<file path="src/rtl/vp_update_scheduler_pkg.sv">
// Shared types for the value-predictor update scheduler: confidence ops and FSM states.
package vp_pkg;

  localparam int unsigned CONF_OP_W = 2;

  typedef enum logic [CONF_OP_W-1:0] {
    CONF_HOLD  = 2'd0,
    CONF_INCR  = 2'd1,
    CONF_ADD2  = 2'd2,
    CONF_RESET = 2'd3
  } conf_op_e;

  typedef enum logic {ST_INIT, ST_RUN} sched_state_e;

  function automatic conf_op_e conf_op_f(input logic mispredict, input logic conf);
    if (mispredict) return CONF_RESET;
    if (conf)       return CONF_HOLD;
    return CONF_INCR;
  endfunction

endpackage

</file>
<file path="src/rtl/vp_update_scheduler_if.sv">
// Feedback-in / table-write-out bundle of the update scheduler.
interface vp_update_scheduler_if #(
  parameter int unsigned P_NUM_PRED    = 2,
  parameter int unsigned P_INDEX_WIDTH = 11
);
  import vp_pkg::*;

  logic [31:1]              fb_pc_i       [P_NUM_PRED];
  logic [31:0]              fb_actual_i   [P_NUM_PRED];
  logic [P_NUM_PRED-1:0]    fb_mispredict_i;
  logic [P_NUM_PRED-1:0]    fb_conf_i;
  logic [P_NUM_PRED-1:0]    fb_valid_i;
  logic                     fb_ready_o;
  logic [P_INDEX_WIDTH-1:0] wr_index_o    [P_NUM_PRED];
  logic [31:0]              wr_value_o    [P_NUM_PRED];
  logic [CONF_OP_W-1:0]     wr_conf_op_o  [P_NUM_PRED];
  logic [P_NUM_PRED-1:0]    wr_valid_o;
  logic                     wr_ready_i;
  logic                     init_done_o;

  modport slave (
    input  fb_pc_i, fb_actual_i, fb_mispredict_i, fb_conf_i, fb_valid_i, wr_ready_i,
    output fb_ready_o, wr_index_o, wr_value_o, wr_conf_op_o, wr_valid_o, init_done_o
  );

  modport master (
    output fb_pc_i, fb_actual_i, fb_mispredict_i, fb_conf_i, fb_valid_i, wr_ready_i,
    input  fb_ready_o, wr_index_o, wr_value_o, wr_conf_op_o, wr_valid_o, init_done_o
  );

endinterface

</file>
<file path="src/rtl/vp_update_scheduler_fifo.sv">
// Circular buffer with up to P_LANES pushes and pops per cycle; exposes the head window.
module vp_upd_fifo #(
  parameter  int unsigned P_ENTRY_W = 45,
  parameter  int unsigned P_DEPTH   = 8,
  parameter  int unsigned P_LANES   = 2,
  localparam int unsigned PTR_W     = $clog2(P_DEPTH),
  localparam int unsigned CNT_W     = PTR_W + 1
) (
  input  logic                 clk_i,
  input  logic                 rst_ni,
  input  logic                 flush_i,
  input  logic [CNT_W-1:0]     push_cnt_i,
  input  logic [P_ENTRY_W-1:0] push_data_i [P_LANES],
  input  logic [CNT_W-1:0]     pop_cnt_i,
  output logic [CNT_W-1:0]     count_o,
  output logic [P_ENTRY_W-1:0] head_data_o [P_LANES]
);

  logic [P_ENTRY_W-1:0] mem_q [P_DEPTH];
  logic [P_ENTRY_W-1:0] mem_d [P_DEPTH];
  logic [PTR_W-1:0]     head_q, head_d, tail_q, tail_d;
  logic [CNT_W-1:0]     count_q, count_d;

  always_comb begin
    mem_d = mem_q;
    for (int unsigned k = 0; k < P_LANES; k++) begin
      if (CNT_W'(k) < push_cnt_i) mem_d[tail_q + PTR_W'(k)] = push_data_i[k];
    end
    head_d  = head_q + PTR_W'(pop_cnt_i);
    tail_d  = tail_q + PTR_W'(push_cnt_i);
    count_d = count_q + push_cnt_i - pop_cnt_i;
    if (flush_i) begin
      head_d  = '0;
      tail_d  = '0;
      count_d = '0;
    end
  end

  always_comb begin
    for (int unsigned k = 0; k < P_LANES; k++) head_data_o[k] = mem_q[head_q + PTR_W'(k)];
  end

  assign count_o = count_q;

  always_ff @(posedge clk_i) mem_q <= mem_d;

  always_ff @(posedge clk_i or negedge rst_ni) begin
    if (!rst_ni) begin
      head_q  <= '0;
      tail_q  <= '0;
      count_q <= '0;
    end else begin
      head_q  <= head_d;
      tail_q  <= tail_d;
      count_q <= count_d;
    end
  end

endmodule

</file>
<file path="src/rtl/vp_update_scheduler.sv">
// Value-predictor table write sequencer: init sweep, feedback FIFO, same-index merge.
// Optional perf counters under `VP_SCHED_PERF_EN.
module vp_update_scheduler
  import vp_pkg::*;
#(
  parameter int unsigned P_STORAGE_SIZE = 2048,
  parameter int unsigned P_NUM_PRED     = 2,
  parameter int unsigned P_FIFO_DEPTH   = 8
) (
  input  logic        clk_i,
  input  logic        rst_ni,
  input  logic        flush_i,
  vp_update_scheduler_if.slave bus
`ifdef VP_SCHED_PERF_EN
  ,
  output logic [31:0] perf_merge_o,
  output logic [31:0] perf_stall_o
`endif
);

  localparam int unsigned IDX_W = $clog2(P_STORAGE_SIZE);
  localparam int unsigned CNT_W = $clog2(P_FIFO_DEPTH) + 1;
  localparam logic [IDX_W-1:0] LAST_GRP = IDX_W'(P_STORAGE_SIZE - P_NUM_PRED);

  typedef struct packed {
    logic [IDX_W-1:0] idx;
    logic [31:0]      value;
    conf_op_e         op;
  } upd_t;
  localparam int unsigned ENTRY_W = $bits(upd_t);

  sched_state_e     state_q, state_d;
  logic [IDX_W-1:0] cnt_q, cnt_d;
  logic             init_wr_q;
  logic             fb_ready_q, fb_ready_d;
  logic             init_done_q, init_done_d;
  logic             fb_ready;
  logic             merge;

  logic [ENTRY_W-1:0] push_data [P_NUM_PRED];
  logic [ENTRY_W-1:0] head_data [P_NUM_PRED];
  upd_t               head      [P_NUM_PRED];
  logic [CNT_W-1:0]   push_cnt, pop_cnt, fifo_cnt, fifo_cnt_nxt;

  assign fb_ready        = fb_ready_q && !flush_i;
  assign bus.fb_ready_o  = fb_ready;
  assign bus.init_done_o = init_done_q;

  vp_upd_fifo #(
    .P_ENTRY_W (ENTRY_W),
    .P_DEPTH   (P_FIFO_DEPTH),
    .P_LANES   (P_NUM_PRED)
  ) u_fifo (
    .clk_i       (clk_i),
    .rst_ni      (rst_ni),
    .flush_i     (flush_i),
    .push_cnt_i  (push_cnt),
    .push_data_i (push_data),
    .pop_cnt_i   (pop_cnt),
    .count_o     (fifo_cnt),
    .head_data_o (head_data)
  );

  // Valid lanes are packed into consecutive FIFO slots, lane 0 first.
  always_comb begin
    upd_t lane_upd;
    lane_upd = '0;
    push_cnt = '0;
    for (int unsigned j = 0; j < P_NUM_PRED; j++) push_data[j] = '0;
    if (fb_ready) begin
      for (int unsigned k = 0; k < P_NUM_PRED; k++) begin
        if (bus.fb_valid_i[k]) begin
          lane_upd.idx   = bus.fb_pc_i[k][IDX_W:1];
          lane_upd.value = bus.fb_actual_i[k];
          lane_upd.op    = conf_op_f(bus.fb_mispredict_i[k], bus.fb_conf_i[k]);
          for (int unsigned j = 0; j < P_NUM_PRED; j++) begin
            if (CNT_W'(j) == push_cnt) push_data[j] = lane_upd;
          end
          push_cnt = push_cnt + 1'b1;
        end
      end
    end
  end

  // Head window drives the write ports; a same-index pair collapses onto the last lane.
  always_comb begin
    for (int unsigned k = 0; k < P_NUM_PRED; k++) head[k] = upd_t'(head_data[k]);
    merge = (P_NUM_PRED == 2) && (fifo_cnt >= CNT_W'(2)) &&
            (head[0].idx == head[P_NUM_PRED-1].idx);
    for (int unsigned k = 0; k < P_NUM_PRED; k++) begin
      bus.wr_index_o[k]   = head[k].idx;
      bus.wr_value_o[k]   = head[k].value;
      bus.wr_conf_op_o[k] = head[k].op;
      bus.wr_valid_o[k]   = fifo_cnt > CNT_W'(k);
    end
    if (merge) begin
      bus.wr_valid_o                 = '0;
      bus.wr_valid_o[P_NUM_PRED-1]   = 1'b1;
      bus.wr_conf_op_o[P_NUM_PRED-1] = (head[0].op != CONF_RESET &&
                                        head[P_NUM_PRED-1].op != CONF_RESET) ? CONF_ADD2 : CONF_RESET;
    end
    if (state_q == ST_INIT) begin
      for (int unsigned k = 0; k < P_NUM_PRED; k++) begin
        bus.wr_index_o[k]   = cnt_q + IDX_W'(k);
        bus.wr_value_o[k]   = '0;
        bus.wr_conf_op_o[k] = CONF_RESET;
      end
      bus.wr_valid_o = {P_NUM_PRED{init_wr_q}};
    end
    if (flush_i) bus.wr_valid_o = '0;
    pop_cnt = '0;
    if (state_q == ST_RUN && bus.wr_ready_i && !flush_i)
      pop_cnt = (fifo_cnt < CNT_W'(P_NUM_PRED)) ? fifo_cnt : CNT_W'(P_NUM_PRED);
  end

  always_comb begin
    state_d = state_q;
    cnt_d   = cnt_q;
    if (state_q == ST_INIT && init_wr_q && bus.wr_ready_i) begin
      cnt_d = cnt_q + IDX_W'(P_NUM_PRED);
      if (cnt_q == LAST_GRP) state_d = ST_RUN;
    end
    if (flush_i) begin
      state_d = ST_INIT;
      cnt_d   = '0;
    end
    fifo_cnt_nxt = flush_i ? '0 : fifo_cnt + push_cnt - pop_cnt;
    fb_ready_d   = (state_d == ST_RUN) &&
                   ((CNT_W'(P_FIFO_DEPTH) - fifo_cnt_nxt) >= CNT_W'(P_NUM_PRED));
    init_done_d  = (state_d == ST_RUN);
  end

  // init_wr_q keeps the sweep strobe low while reset is held and for the first edge after.
  always_ff @(posedge clk_i or negedge rst_ni) begin
    if (!rst_ni) begin
      state_q     <= ST_INIT;
      cnt_q       <= '0;
      init_wr_q   <= 1'b0;
      fb_ready_q  <= 1'b0;
      init_done_q <= 1'b0;
    end else begin
      state_q     <= state_d;
      cnt_q       <= cnt_d;
      init_wr_q   <= 1'b1;
      fb_ready_q  <= fb_ready_d;
      init_done_q <= init_done_d;
    end
  end

`ifdef VP_SCHED_PERF_EN
  logic [31:0] perf_merge_q, perf_merge_d, perf_stall_q, perf_stall_d;

  always_comb begin
    perf_merge_d = perf_merge_q;
    perf_stall_d = perf_stall_q;
    if (merge && pop_cnt != '0 && perf_merge_q != '1) perf_merge_d = perf_merge_q + 32'd1;
    if (|bus.fb_valid_i && !fb_ready && perf_stall_q != '1) perf_stall_d = perf_stall_q + 32'd1;
  end

  always_ff @(posedge clk_i or negedge rst_ni) begin
    if (!rst_ni) begin
      perf_merge_q <= '0;
      perf_stall_q <= '0;
    end else begin
      perf_merge_q <= perf_merge_d;
      perf_stall_q <= perf_stall_d;
    end
  end

  assign perf_merge_o = perf_merge_q;
  assign perf_stall_o = perf_stall_q;
`endif

endmodule
</file>
<file path="src/flat_wrapper.sv">
// flat-port wrapper written by rule: the top's interface ports become plain ports
module vp_update_scheduler_flat import vp_pkg::*;
#(
  parameter int unsigned P_STORAGE_SIZE = 2048,
  parameter int unsigned P_NUM_PRED     = 2,
  parameter int unsigned P_FIFO_DEPTH   = 8
)
  (clk_i, rst_ni, flush_i, bus_fb_pc_i, bus_fb_actual_i, bus_fb_mispredict_i, bus_fb_conf_i, bus_fb_valid_i, bus_wr_ready_i, bus_fb_ready_o, bus_wr_index_o, bus_wr_value_o, bus_wr_conf_op_o, bus_wr_valid_o, bus_init_done_o);
  vp_update_scheduler_if #(.P_NUM_PRED(P_NUM_PRED)) bus_i ();
  input  logic clk_i;
  input  logic rst_ni;
  input  logic flush_i;
  input wire logic [$bits(bus_i.fb_pc_i)-1:0] bus_fb_pc_i;
  input wire logic [$bits(bus_i.fb_actual_i)-1:0] bus_fb_actual_i;
  input wire logic [$bits(bus_i.fb_mispredict_i)-1:0] bus_fb_mispredict_i;
  input wire logic [$bits(bus_i.fb_conf_i)-1:0] bus_fb_conf_i;
  input wire logic [$bits(bus_i.fb_valid_i)-1:0] bus_fb_valid_i;
  input wire logic [$bits(bus_i.wr_ready_i)-1:0] bus_wr_ready_i;
  output wire logic [$bits(bus_i.fb_ready_o)-1:0] bus_fb_ready_o;
  output wire logic [$bits(bus_i.wr_index_o)-1:0] bus_wr_index_o;
  output wire logic [$bits(bus_i.wr_value_o)-1:0] bus_wr_value_o;
  output wire logic [$bits(bus_i.wr_conf_op_o)-1:0] bus_wr_conf_op_o;
  output wire logic [$bits(bus_i.wr_valid_o)-1:0] bus_wr_valid_o;
  output wire logic [$bits(bus_i.init_done_o)-1:0] bus_init_done_o;
  assign bus_i.fb_pc_i = {>>{bus_fb_pc_i}};
  assign bus_i.fb_actual_i = {>>{bus_fb_actual_i}};
  assign bus_i.fb_mispredict_i = bus_fb_mispredict_i;
  assign bus_i.fb_conf_i = bus_fb_conf_i;
  assign bus_i.fb_valid_i = bus_fb_valid_i;
  assign bus_i.wr_ready_i = bus_wr_ready_i;
  assign bus_fb_ready_o = bus_i.fb_ready_o;
  assign bus_wr_index_o = {>>{bus_i.wr_index_o}};
  assign bus_wr_value_o = {>>{bus_i.wr_value_o}};
  assign bus_wr_conf_op_o = {>>{bus_i.wr_conf_op_o}};
  assign bus_wr_valid_o = bus_i.wr_valid_o;
  assign bus_init_done_o = bus_i.init_done_o;
  vp_update_scheduler #(.P_STORAGE_SIZE(P_STORAGE_SIZE), .P_NUM_PRED(P_NUM_PRED), .P_FIFO_DEPTH(P_FIFO_DEPTH)) u_core (.clk_i(clk_i), .rst_ni(rst_ni), .flush_i(flush_i), .bus(bus_i));
endmodule
</file>
<file path="config.mk">
export PLATFORM = ihp-sg13g2
export DESIGN_NAME = vp_update_scheduler_flat
export DESIGN_NICKNAME = d
export VERILOG_FILES = /design/src/rtl/vp_update_scheduler_pkg.sv /design/src/rtl/vp_update_scheduler_if.sv /design/src/rtl/vp_update_scheduler_fifo.sv /design/src/rtl/vp_update_scheduler.sv /design/src/flat_wrapper.sv
export SDC_FILE = /design/constraint.sdc
export NUM_CORES = 1
export LEC_CHECK = 0
export ABC_AREA = 1
export BUFFER_PORTS_ARGS = -buffer_cell sg13g2_buf_2
export CELL_PAD_IN_SITES_DETAIL_PLACEMENT = 0
export CELL_PAD_IN_SITES_GLOBAL_PLACEMENT = 1
export CORE_MARGIN = 35
export CORE_UTILIZATION = 36
export CTS_BUF_LIST = sg13g2_buf_4 sg13g2_buf_8 sg13g2_buf_16
export DETAILED_ROUTE_END_ITERATION = 6
export PLACE_DENSITY_LB_ADDON = 0.1
export SYNTH_ARGS = -nofsm -noshare
export SYNTH_HDL_FRONTEND = slang
export SYNTH_SLANG_ARGS = --single-unit
</file>
<file path="constraint.sdc">
create_clock -name clk_i -period 1.75 [get_ports clk_i]
set_clock_uncertainty 0.1 [all_clocks]
set_input_delay 0 -clock clk_i [delete_from_list [all_inputs] [get_ports clk_i]]
set_output_delay 0 -clock clk_i [all_outputs]
set_load 0.02 [all_outputs]
</file>
Word level (Yosys, flattened, before mapping)
Cells that the tools add are included.
- bits in latches: 0
- bits of input ports: 136
- bits in read-only memories: 0
- output and inout port bits: 94
- memories kept: 0
- bits in writable memories: 0
- bits in registers: 384
- bitwise gates (word level): 5
- reductions and logical operators: 13
- $lt $le $gt $ge: 13
- equality and inequality tests: 5
- add/subtract/negate cells: 10
- div/mod/pow operators: 0
- multipliers: 0
- muxes and demuxes: 63
- shifts and indexed selects: 0
- operators by type and width (operator ; count):
    360-bit bitwise mux ; 2
    360-bit 2-to-1 mux ; 2
    45-bit 2-to-1 mux ; 9
    45-bit binary-select mux with 3-bit select ; 2
    45-bit demux with 3-bit select ; 2
    90-bit 2-to-1 mux ; 2
    64-bit 2-to-1 mux ; 1
    4-bit 2-to-1 mux ; 7
    2-bit 2-to-1 mux ; 12
    11-bit 2-to-1 mux ; 2
    22-bit 2-to-1 mux ; 1
    1-bit 2-to-1 mux ; 19
    4-bit >= comparator, second input constant ; 4
    3-bit NOT with 4-bit output ; 4
    11-bit by 1-bit adder with 11-bit output, second input constant ; 1
    11-bit by 2-bit adder with 11-bit output, second input constant ; 1
    11-bit == test ; 1
    11-bit == test, second input constant ; 1
    1-bit logical AND ; 10
    4-bit by 2-bit >= comparator with 1-bit output, second input constant ; 2
    4-bit by 1-bit greater-than comparator with 1-bit output, second input constant ; 2
    1-bit by 4-bit < comparator with 1-bit output, first input constant ; 2
    4-bit by 1-bit < comparator with 1-bit output, second input constant ; 2
    3-bit by 1-bit adder with 3-bit output, second input constant ; 2
    other kinds (13) ; 16

Depth between registers and ports, before layout
Gate-level depths: netlist of the first run.
- word-level depth: 16
- mapped depth: 19
- gate-level depth less buffers: 16

Hierarchy
From an unflattened synthesis of the first run, not the netlist that was laid out.
- cell total of the unflattened synthesis: 3048
- area, all modules: 43532.5 um2
- modules (own cells, without submodules) (module ; cells each ; area each (um2) ; times used ; seq. area each (um2)):
    vp_upd_fifo ; 2560 ; 39023.5 ; 1 ; 18125.9
    vp_update_scheduler ; 488 ; 4508.9 ; 1 ; 636.9

Worst setup path after synthesis of the first run
Ideal clock, no wire load.
- path type: reg-to-reg
- start point: register u_core.state_q
- end point: register u_core.fb_ready_q
- setup slack: 197 ps
- clock period less this slack: 1553 ps
- library setup time: 118 ps
- arrival: 1335 ps
- cell stages (with the launch flop): 18
- path through: dfrbpq_1 -> buf_8 -> inv_4 -> buf_16 -> nand3_1 -> nor2b_2 -> nand2_2 -> nor2b_2 -> nand2_2 -> nor2b_2 -> nand2_2 -> nor2b_2 -> nand2_2 -> nor2b_2 -> nand2_2 -> a21oi_2 -> nand2_2 -> nor2b_2
- elaborated cells on any way between the ends: 14
- those cells by class: add/sub: 2; order compare: 1; mux: 5; bitwise: 1; reduce/logical: 5
- RTL lines (item ; line ; source):
    from (decl) ; vp_update_scheduler.sv:32 ; sched_state_e state_q, state_d;
    from (signal assigned) ; vp_update_scheduler.sv:142 ; state_q <= state_d;
    1-bit NOT ; - ;
    1-bit logical AND (2 in series) ; vp_update_scheduler.sv:119 ; if (state_q == ST_INIT && init_wr_q && bus.wr_ready_i) begin
    1-bit 2-to-1 mux (*) ; vp_update_scheduler.sv:119 ;
    1-bit 2-to-1 mux (*) ; vp_update_scheduler.sv:123 ; if (flush_i) begin
    named net u_core.init_done_d ; vp_update_scheduler.sv:36 ; logic init_done_q, init_done_d;
    1-bit logical AND (*) ; vp_update_scheduler.sv:128 ; fb_ready_d = (state_d == ST_RUN) &&
    named net u_core.fb_ready_d ; vp_update_scheduler.sv:35 ; logic fb_ready_q, fb_ready_d;
    to (signal assigned) ; vp_update_scheduler.sv:145 ; fb_ready_q <= fb_ready_d;
    to (decl) ; vp_update_scheduler.sv:35 ;
The timed path passes the listed nets; every way through them passes the cells marked *.
A chain may end at the register's enable or synchronous reset.

Worst setup path in the final report of the first run
- start point: register u_core.u_fifo.head_q[0]
- end point: output port bus_wr_conf_op_o[0]
- longest elaborated chain between the ends: 10
- elaborated cells on any way between the ends: 17
- those cells by class: add/sub: 1; eq/ne: 3; mux: 9; bitwise: 2; reduce/logical: 2
- RTL lines (item ; line ; source):
    from (decl) ; vp_update_scheduler_fifo.sv:21 ; logic [PTR_W-1:0] head_q, head_d, tail_q, tail_d;
    from (signal assigned) ; vp_update_scheduler_fifo.sv:49 ; head_q <= '0;
    from (signal assigned) ; vp_update_scheduler_fifo.sv:53 ; head_q <= head_d;
    3-bit by 1-bit adder with 3-bit output ; vp_update_scheduler_fifo.sv:40 ; for (int unsigned k = 0; k < P_LANES; k++) head_data_o[k] = mem_q[head_q + PTR_W'(k)];
    3-bit NOT with 4-bit output (implied by the code) ; vp_update_scheduler_fifo.sv:40 ;
    45-bit binary-select mux with 3-bit select ; vp_update_scheduler_fifo.sv:40 ;
    45-bit 2-to-1 mux (implied by the code) (2 in series) ; vp_update_scheduler_fifo.sv:40 ;
    2-bit inequality test ; vp_update_scheduler.sv:100 ; head[P_NUM_PRED-1].op != CONF_RESET) ? CONF_ADD2 : CONF_RESET;
    1-bit logical AND ; vp_update_scheduler.sv:99 ; bus.wr_conf_op_o[P_NUM_PRED-1] = (head[0].op != CONF_RESET &&
    1-bit 2-to-1 mux ; vp_update_scheduler.sv:100 ;
    2-bit 2-to-1 mux (*) ; vp_update_scheduler.sv:96 ; if (merge) begin
    4-bit 2-to-1 mux (*) ; vp_update_scheduler.sv:102 ; if (state_q == ST_INIT) begin
    to (decl) ; flat_wrapper.sv:22 ; output wire logic [$bits(bus_i.wr_conf_op_o)-1:0] bus_wr_conf_op_o;
Mark *: on every way between the ends. The rest lies on a longest branch, timed or not. The select of a mux whose other input is x is not followed.

==> results of run 1 <==
[flip-flops by register name, summed over array words and instances, names as in the netlist]
register and count:
u_core.cnt_q 10, u_core.fb_ready_q 1, u_core.init_wr_q 1, u_core.state_q 1, u_core.u_fifo.count_o 4, u_core.u_fifo.head_q 3, u_core.u_fifo.mem_q 360, u_core.u_fifo.tail_q 3
[cells in the mapped netlist, drive strengths merged, types with 3 or more instances]
cell type  count
or2            3
nor4          12
buf          323
xnor2          8
o21ai        360
nand3        150
a22oi        467
nand2b         3
a221oi       107
nor3          25
inv          304
and3          30
nor2b         19
a21oi         77
and2          14
dfrbpq       383
nand2        437
nand4         21
nor2         138
a21o           4
[final cells by class]
class / instances / area [um2]
multi-input cells: 1877 / 18100
flip-flops and latches: 383 / 18800
fillers: 6736 / 57600
clock inverters: 1 / 5.44
repair buffers: 801 / 11100
tie cells: 361 / 2620
clock buffers: 57 / 2590
inverters: 304 / 1700
[worst paths after layout]
kind / end / slack [ns] / cells past startpoint
min: u_core.u_fifo.mem_q[180] / 0.06 / 5
max: bus_wr_conf_op_o[0] / -0.30 / 16
min reg2reg: u_core.u_fifo.mem_q[0] / 0.21 / 2
min in group asynchronous: u_core.cnt_q[5] / 0.20 / 2
max in group asynchronous: u_core.cnt_q[4] / 1.06 / 3
max reg2reg: u_core.u_fifo.mem_q[319] / 0.06 / 10
[critical path: cells and delay by family (launching register included)]
kind,cells,cell delay (ns)
AO/OA/AOI/OAI,1,0.08
flip-flops,1,0.22
buffers and inverters,5,0.49
XOR/XNOR,1,0.16
AND/OR/NAND/NOR,9,0.70
[power groups by stage]
stage | clock network [mW] | logic [mW] | registers (mW)
finish | 7.55 | 0.905 | 11.5
global route | 7.89 | 0.996 | 11.5
CTS | 7.58 | 0.870 | 11.5
detailed placement | 0 | 0.770 | 11.6
global placement | 0 | 0.766 | 11.6
floorplan | 0 | 0.488 | 11.6
[metal layers]
layer   track usage (%)  share of wire (%)  vias up
Metal5                0              0.086        -
Metal4            0.445                5.8       15
Metal3             19.2                 47     1172
Metal2             26.0                 47    12042
Metal1                -                  -    11948
[metrics by stage]
stage                     hold slack, ns  area, um2
after global placement             0.104      47600
after floorplan                 -0.00299      43800
after CTS                       0.000826      53000
after global routing              0.0319      54800
final                             0.0644      54800
after detailed placement           0.115      47600
[cell families after synthesis]
kind of cell / after synthesis / synth area share, %
AO/OA/AOI/OAI: 1015 / 25.9
AND/OR/NAND/NOR: 853 / 16.9
buffers and inverters: 627 / 11.2
flip-flops: 383 / 45.6
XOR/XNOR: 9 / 0.318
other: 1 / 0.0176
[timing repair]
item                                   CTS  global route
pin swaps                               45            62
resized for setup                      281           190
cloned                                   0             0
setup buffers                           24            29
setup endpoints to repair              122           299
endpoints found under the hold margin  327             0
hold buffers                            60             0
==> flow_summary.json, run 1 <==
{
  "setup_ws_ns": -0.300,
  "ys_seq_area_share_pct": 45.6,
  "placement.io_buffers": 189,
  "die_h_um": 408,
  "ant_nets": 0,
  "rsz0062_at_grt": "yes",
  "dp.cells": 3617,
  "grt_pass1_vias": 24512,
  "final_cell_mix": "467 x a22oi_1, 403 x nand2_1, 379 x dfrbpq_1, 361 x tiehi, 360 x o21ai_1",
  "drt-total-wl_mm": 150,
  "dieArea_um2": 167000,
  "area_growth_pct": 33.3,
  "hp-start": "bus_fb_conf_i[1]",
  "worst_slew_pin_slew_ns": 0.662,
  "cp_max_fo": 8,
  "max_slew_margin_pct": 73.6,
  "arrival_ns": 1.95,
  "layout_commonest_cell": "a22oi_1",
  "synth_top_area_cell": "dfrbpq_1",
  "grt_usage_pct": 11.3,
  "setup.worst_path.class": "reg -> out",
  "htreeDepth": 3,
  "peakVddDrop_uv": 17600,
  "drc": 0,
  "synth.cell_area_um2": 41100,
  "cts_buffer_depth": 3,
  "switching_share_pct": 17.4,
  "rows": 88,
  "max_clock_freq_mhz": 488,
  "n_antenna_cell": 0,
  "p_switching_mw": 3.47,
  "place_congestion": 0.528,
  "crit_required_ns": 1.65,
  "clockPowerShare_pct": 37.8,
  "drive_gt1_share_pct": 18.4,
  "slowest_stage": "dfrbpq_2",
  "synthCells": 2888,
  "insertion_delay_ns": 0.30,
  "cts_tree": "built",
  "numCtsBuffers": 57,
  "viasPerCell": 6.65,
  "ctsRootBufferMaster": "buf_16",
  "place_hpwl_mm": 115,
  "fin_crit_sh_pct": 117,
  "cp-end-kind": "output port",
  "metal2_length_mm": 70.7,
  "start_util_pct": 36.6,
  "hold_viol": 0,
  "netlist.area_leader.share_pct": 45.6,
  "synth_cell_types": 33,
  "top_level_ports": 230,
  "drtIter0Drc": 2026,
  "dr_wl_metal3_mm": 70.3,
  "setup.worst_path.start": "u_core.u_fifo.head_q[0]",
  "finalMaxSlewViolations": 0,
  "seqPwrFrac_pct": 57.7,
  "path_cells": "buf_8, nor2_2, buf_8, buf_2, a21oi_2, nand3_1, nand2_2, xnor2_1, nand3_1, nor2_1, buf_2, nand2_2, nand2_1, nand3_1, nand2_2, buf_8",
  "pre_cts_ws_ns": -0.186,
  "coreArea_um2": 112000,
  "vias": 25177,
  "cp_slowest_stage_delay_ns": 0.22,
  "finalPower_mw": 20.0,
  "p_leak_nw": 3970,
  "drtPass1Iterations": 7,
  "avgSynthCellArea_um2": 14.2,
  "comb_power_share_pct": 4.5,
  "cts_num_sinks": 383,
  "globalRouteOverflowTotal": 0,
  "clk_pin_slew_worst_paths_ns": 0.03,
  "startpoint_type": "register",
  "internal-power_mw": 16.5,
  "fin_setup_tns_ns": -1.55,
  "route.metal4.wl_mm": 8.69,
  "grt_pass1_wl_mm": 209,
  "synth_area_leaders": "dfrbpq_1 46%, a22oi_1 12%, o21ai_1 7.9%, nand2_1 7.5%, inv_1 3.9%",
  "utilization_pct": 48.8,
  "setup_viol_count_final": 13,
  "hold_class": "in -> reg",
  "final_nets": 3921,
  "synth_flop_cell": "dfrbpq_1",
  "cap_violations": 0,
  "drv_fanout": 0,
  "taps": 0,
  "wl_per_cell_um": 39.6,
  "period_needed_ns": 2.05,
  "status": "finished with violations",
  "violations": "negative setup slack",
  "final_cell_count_no_fill": 3784,
  "grt_antenna_before_repair": 0,
  "grt_max_degree": 9,
  "yosys_warnings": 1,
  "power_density_nw_per_um2": 364,
  "r2r_start": "u_core.fb_ready_q",
  "ys_seq_elements": 383,
  "die_w_um": 408
}
(Power assumes the default switching activity.)
==> run 2, diff against run 1 <==
--- a/config.mk
+++ b/config.mk
@@ -13,6 +13,7 @@
 export CORE_UTILIZATION = 36
 export CTS_BUF_LIST = sg13g2_buf_4 sg13g2_buf_8 sg13g2_buf_16
 export DETAILED_ROUTE_END_ITERATION = 6
+export HOLD_SLACK_MARGIN = 0.12
 export PLACE_DENSITY_LB_ADDON = 0.1
 export SYNTH_ARGS = -nofsm -noshare
 export SYNTH_HDL_FRONTEND = slang
==> run 2 against run 1 <==
Net effect:
- the run still ends with negative setup slack unresolved
- via count is 0.56% higher
- routed wire length is 0.42% higher
- sequential share of layout area is 0.47 points lower
- worst setup slack worse by 0.0031 ns
- critical path depth stayed put
- final area is 1.4% higher
- die area stayed put
- clock-buffer cell count stayed put
- clock power hardly changed
- critical endpoint unchanged
- highest routed layer unchanged
==> flow_summary.json, run 2 (synthesized netlist as in run 1, its figures left out) <==
{
  "layout_commonest_cell": "a22oi_1",
  "drv_fanout": 0,
  "top_register": "u_core.u_fifo.mem_q",
  "seq_area_um2": 18800,
  "cp-end-kind": "output port",
  "ctsRootBufferMaster": "buf_16",
  "clockPowerShare_pct": 37.7,
  "cp_max_fo": 8,
  "final_nets": 3960,
  "max_clock_freq_mhz": 487,
  "rsz0062_at_grt": "yes",
  "max_slew_margin_pct": 73.4,
  "finalMaxSlewViolations": 0,
  "hold_viol": 0,
  "dp.cells": 3617,
  "status": "finished with violations",
  "dieArea_um2": 167000,
  "cts_tree": "built",
  "arrival_ns": 1.95,
  "insertion_delay_ns": 0.30,
  "num-fill-cells": 6685,
  "setup.worst_path.start": "u_core.u_fifo.head_q[0]",
  "drive_gt1_share_pct": 18.5,
  "slowest_stage": "dfrbpq_2",
  "grt_pass1_vias": 24667,
  "drc": 0,
  "die_h_um": 408,
  "power_density_nw_per_um2": 360,
  "fin_setup_tns_ns": -1.55,
  "globalRouteOverflowTotal": 0,
  "setup_ws_ns": -0.303,
  "hp-start": "bus_fb_valid_i[0]",
  "taps": 0,
  "grt_max_degree": 9,
  "hold_class": "in -> reg",
  "area_growth_pct": 35.2,
  "cap_violations": 0,
  "setup.worst_path.class": "reg -> out",
  "drtIter0Drc": 1912,
  "internal-power_mw": 16.6,
  "r2r_start": "u_core.fb_ready_q",
  "violations": "negative setup slack",
  "wl_per_cell_um": 39.3,
  "setup_viol_count_final": 12,
  "crit_required_ns": 1.65,
  "worst_slew_pin_slew_ns": 0.668,
  "p_switching_mw": 3.48,
  "drt-total-wl_mm": 150,
  "dr_wl_metal3_mm": 70.5,
  "path_cells": "buf_8, nor2_2, buf_8, buf_2, a21oi_2, nand3_1, nand2_2, xnor2_1, nand3_1, nor2_1, buf_2, nand2_2, nand2_1, nand3_1, nand2_2, buf_8",
  "vias": 25319,
  "final_area_um2": 55600,
  "multi_input_area_um2": 18100,
  "placed_area_um2": 47600,
  "place_congestion": 0.528,
  "final_cell_mix": "467 x a22oi_1, 399 x nand2_1, 379 x dfrbpq_1, 361 x tiehi, 360 x o21ai_1",
  "peakVddDrop_uv": 17800,
  "start_util_pct": 36.6,
  "rows": 88,
  "grt_usage_pct": 11.3,
  "seqPwrFrac_pct": 57.5,
  "metal2_length_mm": 71.6,
  "period_needed_ns": 2.05,
  "cts_buffer_depth": 3,
  "finalPower_mw": 20.0,
  "comb_power_share_pct": 4.8,
  "n_antenna_cell": 0,
  "startpoint_type": "register",
  "cts_num_sinks": 383,
  "largest_reg_flops": 360,
  "final_cell_count_no_fill": 3823,
  "place_hpwl_mm": 115,
  "route.metal4.wl_mm": 8.23,
  "fin_crit_sh_pct": 117,
  "grt_pass1_wl_mm": 210,
  "htreeDepth": 3,
  "ant_nets": 0,
  "clk_pin_slew_worst_paths_ns": 0.03,
  "cp_slowest_stage_delay_ns": 0.22,
  "placement.io_buffers": 189,
  "die_w_um": 408,
  "top_level_ports": 230,
  "switching_share_pct": 17.4,
  "drtPass1Iterations": 5,
  "coreArea_um2": 112000,
  "p_leak_nw": 3940,
  "numCtsBuffers": 57,
  "grt_antenna_before_repair": 0,
  "viasPerCell": 6.62
}
-- run 2: changes by cell type in the layout (fill, tap and decap cells not counted), moves of 2 or more --
cell and change:
buf_1 -2, buf_16 +2, buf_4 +3, dlygate4sd3_1 +36, inv_1 -3, inv_2 +2
nand2_1 -4, nand2_2 +4, nor4_1 -2, nor4_2 +2
-- run 2: metrics by stage --
stage | utilization (%) | hold slack, ns | setup slack [ns]
after global placement | 42.3 | 0.104 | -0.211
after CTS | 47.7 | 0.126 | -0.302
after detailed placement | 42.3 | 0.115 | -0.186
final | 49.5 | 0.101 | -0.303
after floorplan | - | -0.00299 | 0.197
after global routing | 49.5 | 0.124 | -0.437
-- run 2: repair_timing --
| action | in CTS | in global routing |
|---|---|---|
| cloned | 0 | 0 |
| setup buffers | 24 | 32 |
| setup endpoints to repair | 122 | 438 |
| endpoints found under the hold margin | 403 | 0 |
| pin swaps | 45 | 66 |
| hold buffers | 97 | 0 |
| resized for setup | 281 | 211 |
-- run 2: power by group through the flow --
stage / Sequential (mW) / Clock [mW] / Combinational [mW]
2_1_floorplan: 11.6 / 0 / 0.488
3_3_place_gp: 11.6 / 0 / 0.766
3_5_place_dp: 11.6 / 0 / 0.770
4_1_cts: 11.5 / 7.58 / 0.919
5_1_grt: 11.5 / 7.89 / 1.05
6_report: 11.5 / 7.55 / 0.956
-- run 2: final timing paths --
kind / slack, ns / to / cells after the start
max in group asynchronous: 1.05 / u_core.cnt_q[7] / 3
worst max register to register: 0.06 / u_core.u_fifo.mem_q[319] / 9
worst min register to register: 0.21 / u_core.u_fifo.mem_q[7] / 2
min in group asynchronous: 0.20 / u_core.cnt_q[5] / 2
worst min-delay path: 0.10 / u_core.u_fifo.tail_q[0] / 5
worst max-delay path: -0.30 / bus_wr_conf_op_o[0] / 16
-- run 2: layout make-up --
type,instances,share of cell area (%)
clock buffers,57,4.65
clock inverters,1,0.00979
inverters,304,3.07
multi-input cells,1877,32.6
flip-flops and latches,383,33.8
tie cells,361,4.71
repair buffers,840,21.2
-- run 2: critical path, delay by kind of cell, from the launching register on --
family	cells	cell delay (ns)
AND/OR/NAND/NOR	9	0.70
buffers and inverters	5	0.49
flip-flops	1	0.22
XOR/XNOR	1	0.16
AO/OA/AOI/OAI	1	0.08
-- run 2: metal layers --
layer	part of all wire, %	global-route usage [%]	up-vias
Metal5	0.090	0	-
Metal4	5.5	0.445	19
Metal3	47	19.3	1185
Metal2	48	26.1	12086
Metal1	-	-	12029
==> run 3, diff against run 2 <==
--- a/config.mk
+++ b/config.mk
@@ -13,8 +13,10 @@
 export CORE_UTILIZATION = 36
 export CTS_BUF_LIST = sg13g2_buf_4 sg13g2_buf_8 sg13g2_buf_16
 export DETAILED_ROUTE_END_ITERATION = 6
+export GPL_ROUTABILITY_DRIVEN = 1
 export HOLD_SLACK_MARGIN = 0.12
 export PLACE_DENSITY_LB_ADDON = 0.1
+export RECOVER_POWER = 100
 export SYNTH_ARGS = -nofsm -noshare
 export SYNTH_HDL_FRONTEND = slang
 export SYNTH_SLANG_ARGS = --single-unit
==> constraint.sdc (replaced) <==
create_clock -name clk_i -period 2.4 [get_ports clk_i]
set_clock_uncertainty 0.1 [all_clocks]
set_input_delay 0 -clock clk_i [delete_from_list [all_inputs] [get_ports clk_i]]
set_output_delay 0 -clock clk_i [all_outputs]
set_load 0.02 [all_outputs]
==> run 3 against run 2 <==
Net effect:
- the run now ends clean
- non-clock buffer count decreased by 114
- clock-buffer cell count unchanged
- critical path type is now reg -> reg
- worst setup slack improved by 0.39 ns
- largest cell class unchanged
==> flow_summary.json, run 3 (synthesized netlist as in run 1, its figures left out) <==
{
  "period_needed_ns": 2.31,
  "cts_buffer_depth": 3,
  "comb_power_share_pct": 4.6,
  "switching_share_pct": 17.3,
  "fin_setup_tns_ns": 0,
  "wl_per_cell_um": 39.8,
  "final_cell_count_no_fill": 3709,
  "dp.cells": 3512,
  "setup.worst_path.class": "reg -> reg",
  "grt_max_degree": 9,
  "peakVddDrop_uv": 13200,
  "startpoint_type": "register",
  "crit_required_ns": 2.45,
  "grt_antenna_before_repair": 0,
  "clockPowerShare_pct": 37.7,
  "hold_class": "in -> reg",
  "multi_input_area_um2": 17800,
  "taps": 0,
  "path_common_cell": "buf_1",
  "insertion_delay_ns": 0.29,
  "rows": 88,
  "slowest_stage": "nor4_1",
  "placement.io_buffers": 189,
  "internal-power_mw": 12.1,
  "num-fill-cells": 6980,
  "top_level_ports": 230,
  "seqPwrFrac_pct": 57.6,
  "path_cells": "inv_1, nor4_1, buf_1, buf_1, a22oi_1, dlygate4sd3_1, o21ai_1",
  "final_cell_mix": "467 x a22oi_1, 421 x nand2_1, 381 x dfrbpq_1, 361 x tiehi, 360 x o21ai_1",
  "drt-total-wl_mm": 148,
  "start_util_pct": 36.6,
  "area_growth_pct": 23.1,
  "ctsRootBufferMaster": "buf_16",
  "dieArea_um2": 167000,
  "drive_gt1_share_pct": 10.3,
  "cts_num_sinks": 383,
  "ant_nets": 0,
  "drc": 0,
  "vias": 24732,
  "p_switching_mw": 2.52,
  "finalMaxSlewViolations": 0,
  "arrival_ns": 2.36,
  "hold_viol": 0,
  "coreArea_um2": 112000,
  "place_congestion": 0.533,
  "fin_crit_sh_pct": 96.4,
  "place_hpwl_mm": 113,
  "power_density_nw_per_um2": 288,
  "die_h_um": 408,
  "worst_slew_pin_slew_ns": 0.665,
  "grt_pass1_wl_mm": 208,
  "utilization_pct": 45.0,
  "drtIter0Drc": 1866,
  "grt_pass1_vias": 24643,
  "cp_slowest_stage_delay_ns": 0.45,
  "globalRouteOverflowTotal": 0,
  "die_w_um": 408,
  "cap_violations": 0,
  "htreeDepth": 3,
  "final_nets": 3846,
  "clk_pin_slew_worst_paths_ns": 0.03,
  "numCtsBuffers": 57,
  "seq_area_um2": 18800,
  "grt_usage_pct": 11.2,
  "n_antenna_cell": 0,
  "finalPower_mw": 14.6,
  "viasPerCell": 6.67,
  "largest_reg_flops": 360,
  "layout_commonest_cell": "a22oi_1",
  "drv_fanout": 0,
  "cp_max_fo": 8,
  "setup_viol_count_final": 0,
  "max_clock_freq_mhz": 432,
  "top_register": "u_core.u_fifo.mem_q",
  "max_slew_margin_pct": 73.5,
  "status": "complete, no violations",
  "cp-end-kind": "register",
  "rsz0062_at_grt": "yes",
  "p_leak_nw": 4100,
  "cts_tree": "built",
  "drtPass1Iterations": 6
}
-- run 3: cell types whose count changed in the layout (fill, tap and decap cells not counted), sizes merged --
cell	change
buf	-146
dlygate4sd3	+32
-- run 3: worst paths after layout --
| kind | from | endpoint | slack, ns | cells past startpoint |
|---|---|---|---|---|
| max | u_core.u_fifo.tail_q[2] | u_core.u_fifo.mem_q[124] | 0.09 | 7 |
| max in group asynchronous | rst_ni | u_core.u_fifo.head_q[2] | 1.42 | 4 |
| min | bus_fb_actual_i[46] | u_core.u_fifo.mem_q[331] | 0.17 | 5 |
| min reg2reg | u_core.u_fifo.mem_q[75] | u_core.u_fifo.mem_q[75] | 0.21 | 2 |
| min in group asynchronous | rst_ni | u_core.u_fifo.count_o[3] | 0.26 | 2 |
| max reg2reg | u_core.u_fifo.tail_q[2] | u_core.u_fifo.mem_q[124] | 0.09 | 7 |
-- run 3: worst max-delay path, delay by kind of cell, from the launching register on --
kind	cells	cell delay [ns]
buffers and inverters	4	1.16
AOI/OAI and AO/OA	2	0.15
DFF	1	0.31
and+or+nand+nor	1	0.45
-- run 3: cell type report --
type                    instances  share of cell area [%]
clock buffers                  57                    5.11
inverters                     304                    3.33
tie cells                     361                    5.17
repair buffers                726                    14.1
flip-flops and latches        383                    37.1
clock inverters                 1                  0.0107
multi-input cells            1877                    35.2
-- run 3: layer usage --
metal,GRT usage (%),vias to the layer above,wire (um)
Metal5,0.122,-,699
Metal4,0.598,47,7100
Metal1,-,11762,-
Metal2,25.3,11925,70300
Metal3,19.2,998,69500
-- run 3: power groups by stage --
stage	sequential, mW	combinational (mW)	clock [mW]
after global routing	8.41	0.743	5.72
final	8.41	0.676	5.50
after floorplan	8.44	0.356	0
after global placement	8.47	0.537	0
after CTS	8.40	0.658	5.50
after detailed placement	8.47	0.542	0
-- run 3: metrics by stage --
| stage | hold slack [ns] | area, um2 | setup slack [ns] |
|---|---|---|---|
| detailed placement | 0.114 | 45600 | 0.0663 |
| CTS | 0.122 | 50400 | 0.00189 |
| global placement | 0.100 | 45600 | 0.134 |
| global route | 0.159 | 50600 | -0.0204 |
| floorplan | -0.00299 | 43800 | 0.847 |
| finish | 0.169 | 50600 | 0.0868 |
-- run 3: what timing repair did --
| item | CTS | global route |
|---|---|---|
| pin swaps | 1 | 9 |
| endpoints found under the setup margin | 44 | 60 |
| hold endpoints to repair | 387 | 0 |
| hold buffers | 128 | 0 |
| setup buffers | 1 | 10 |
| cloned | 0 | 0 |
| gates resized for setup | 37 | 48 |
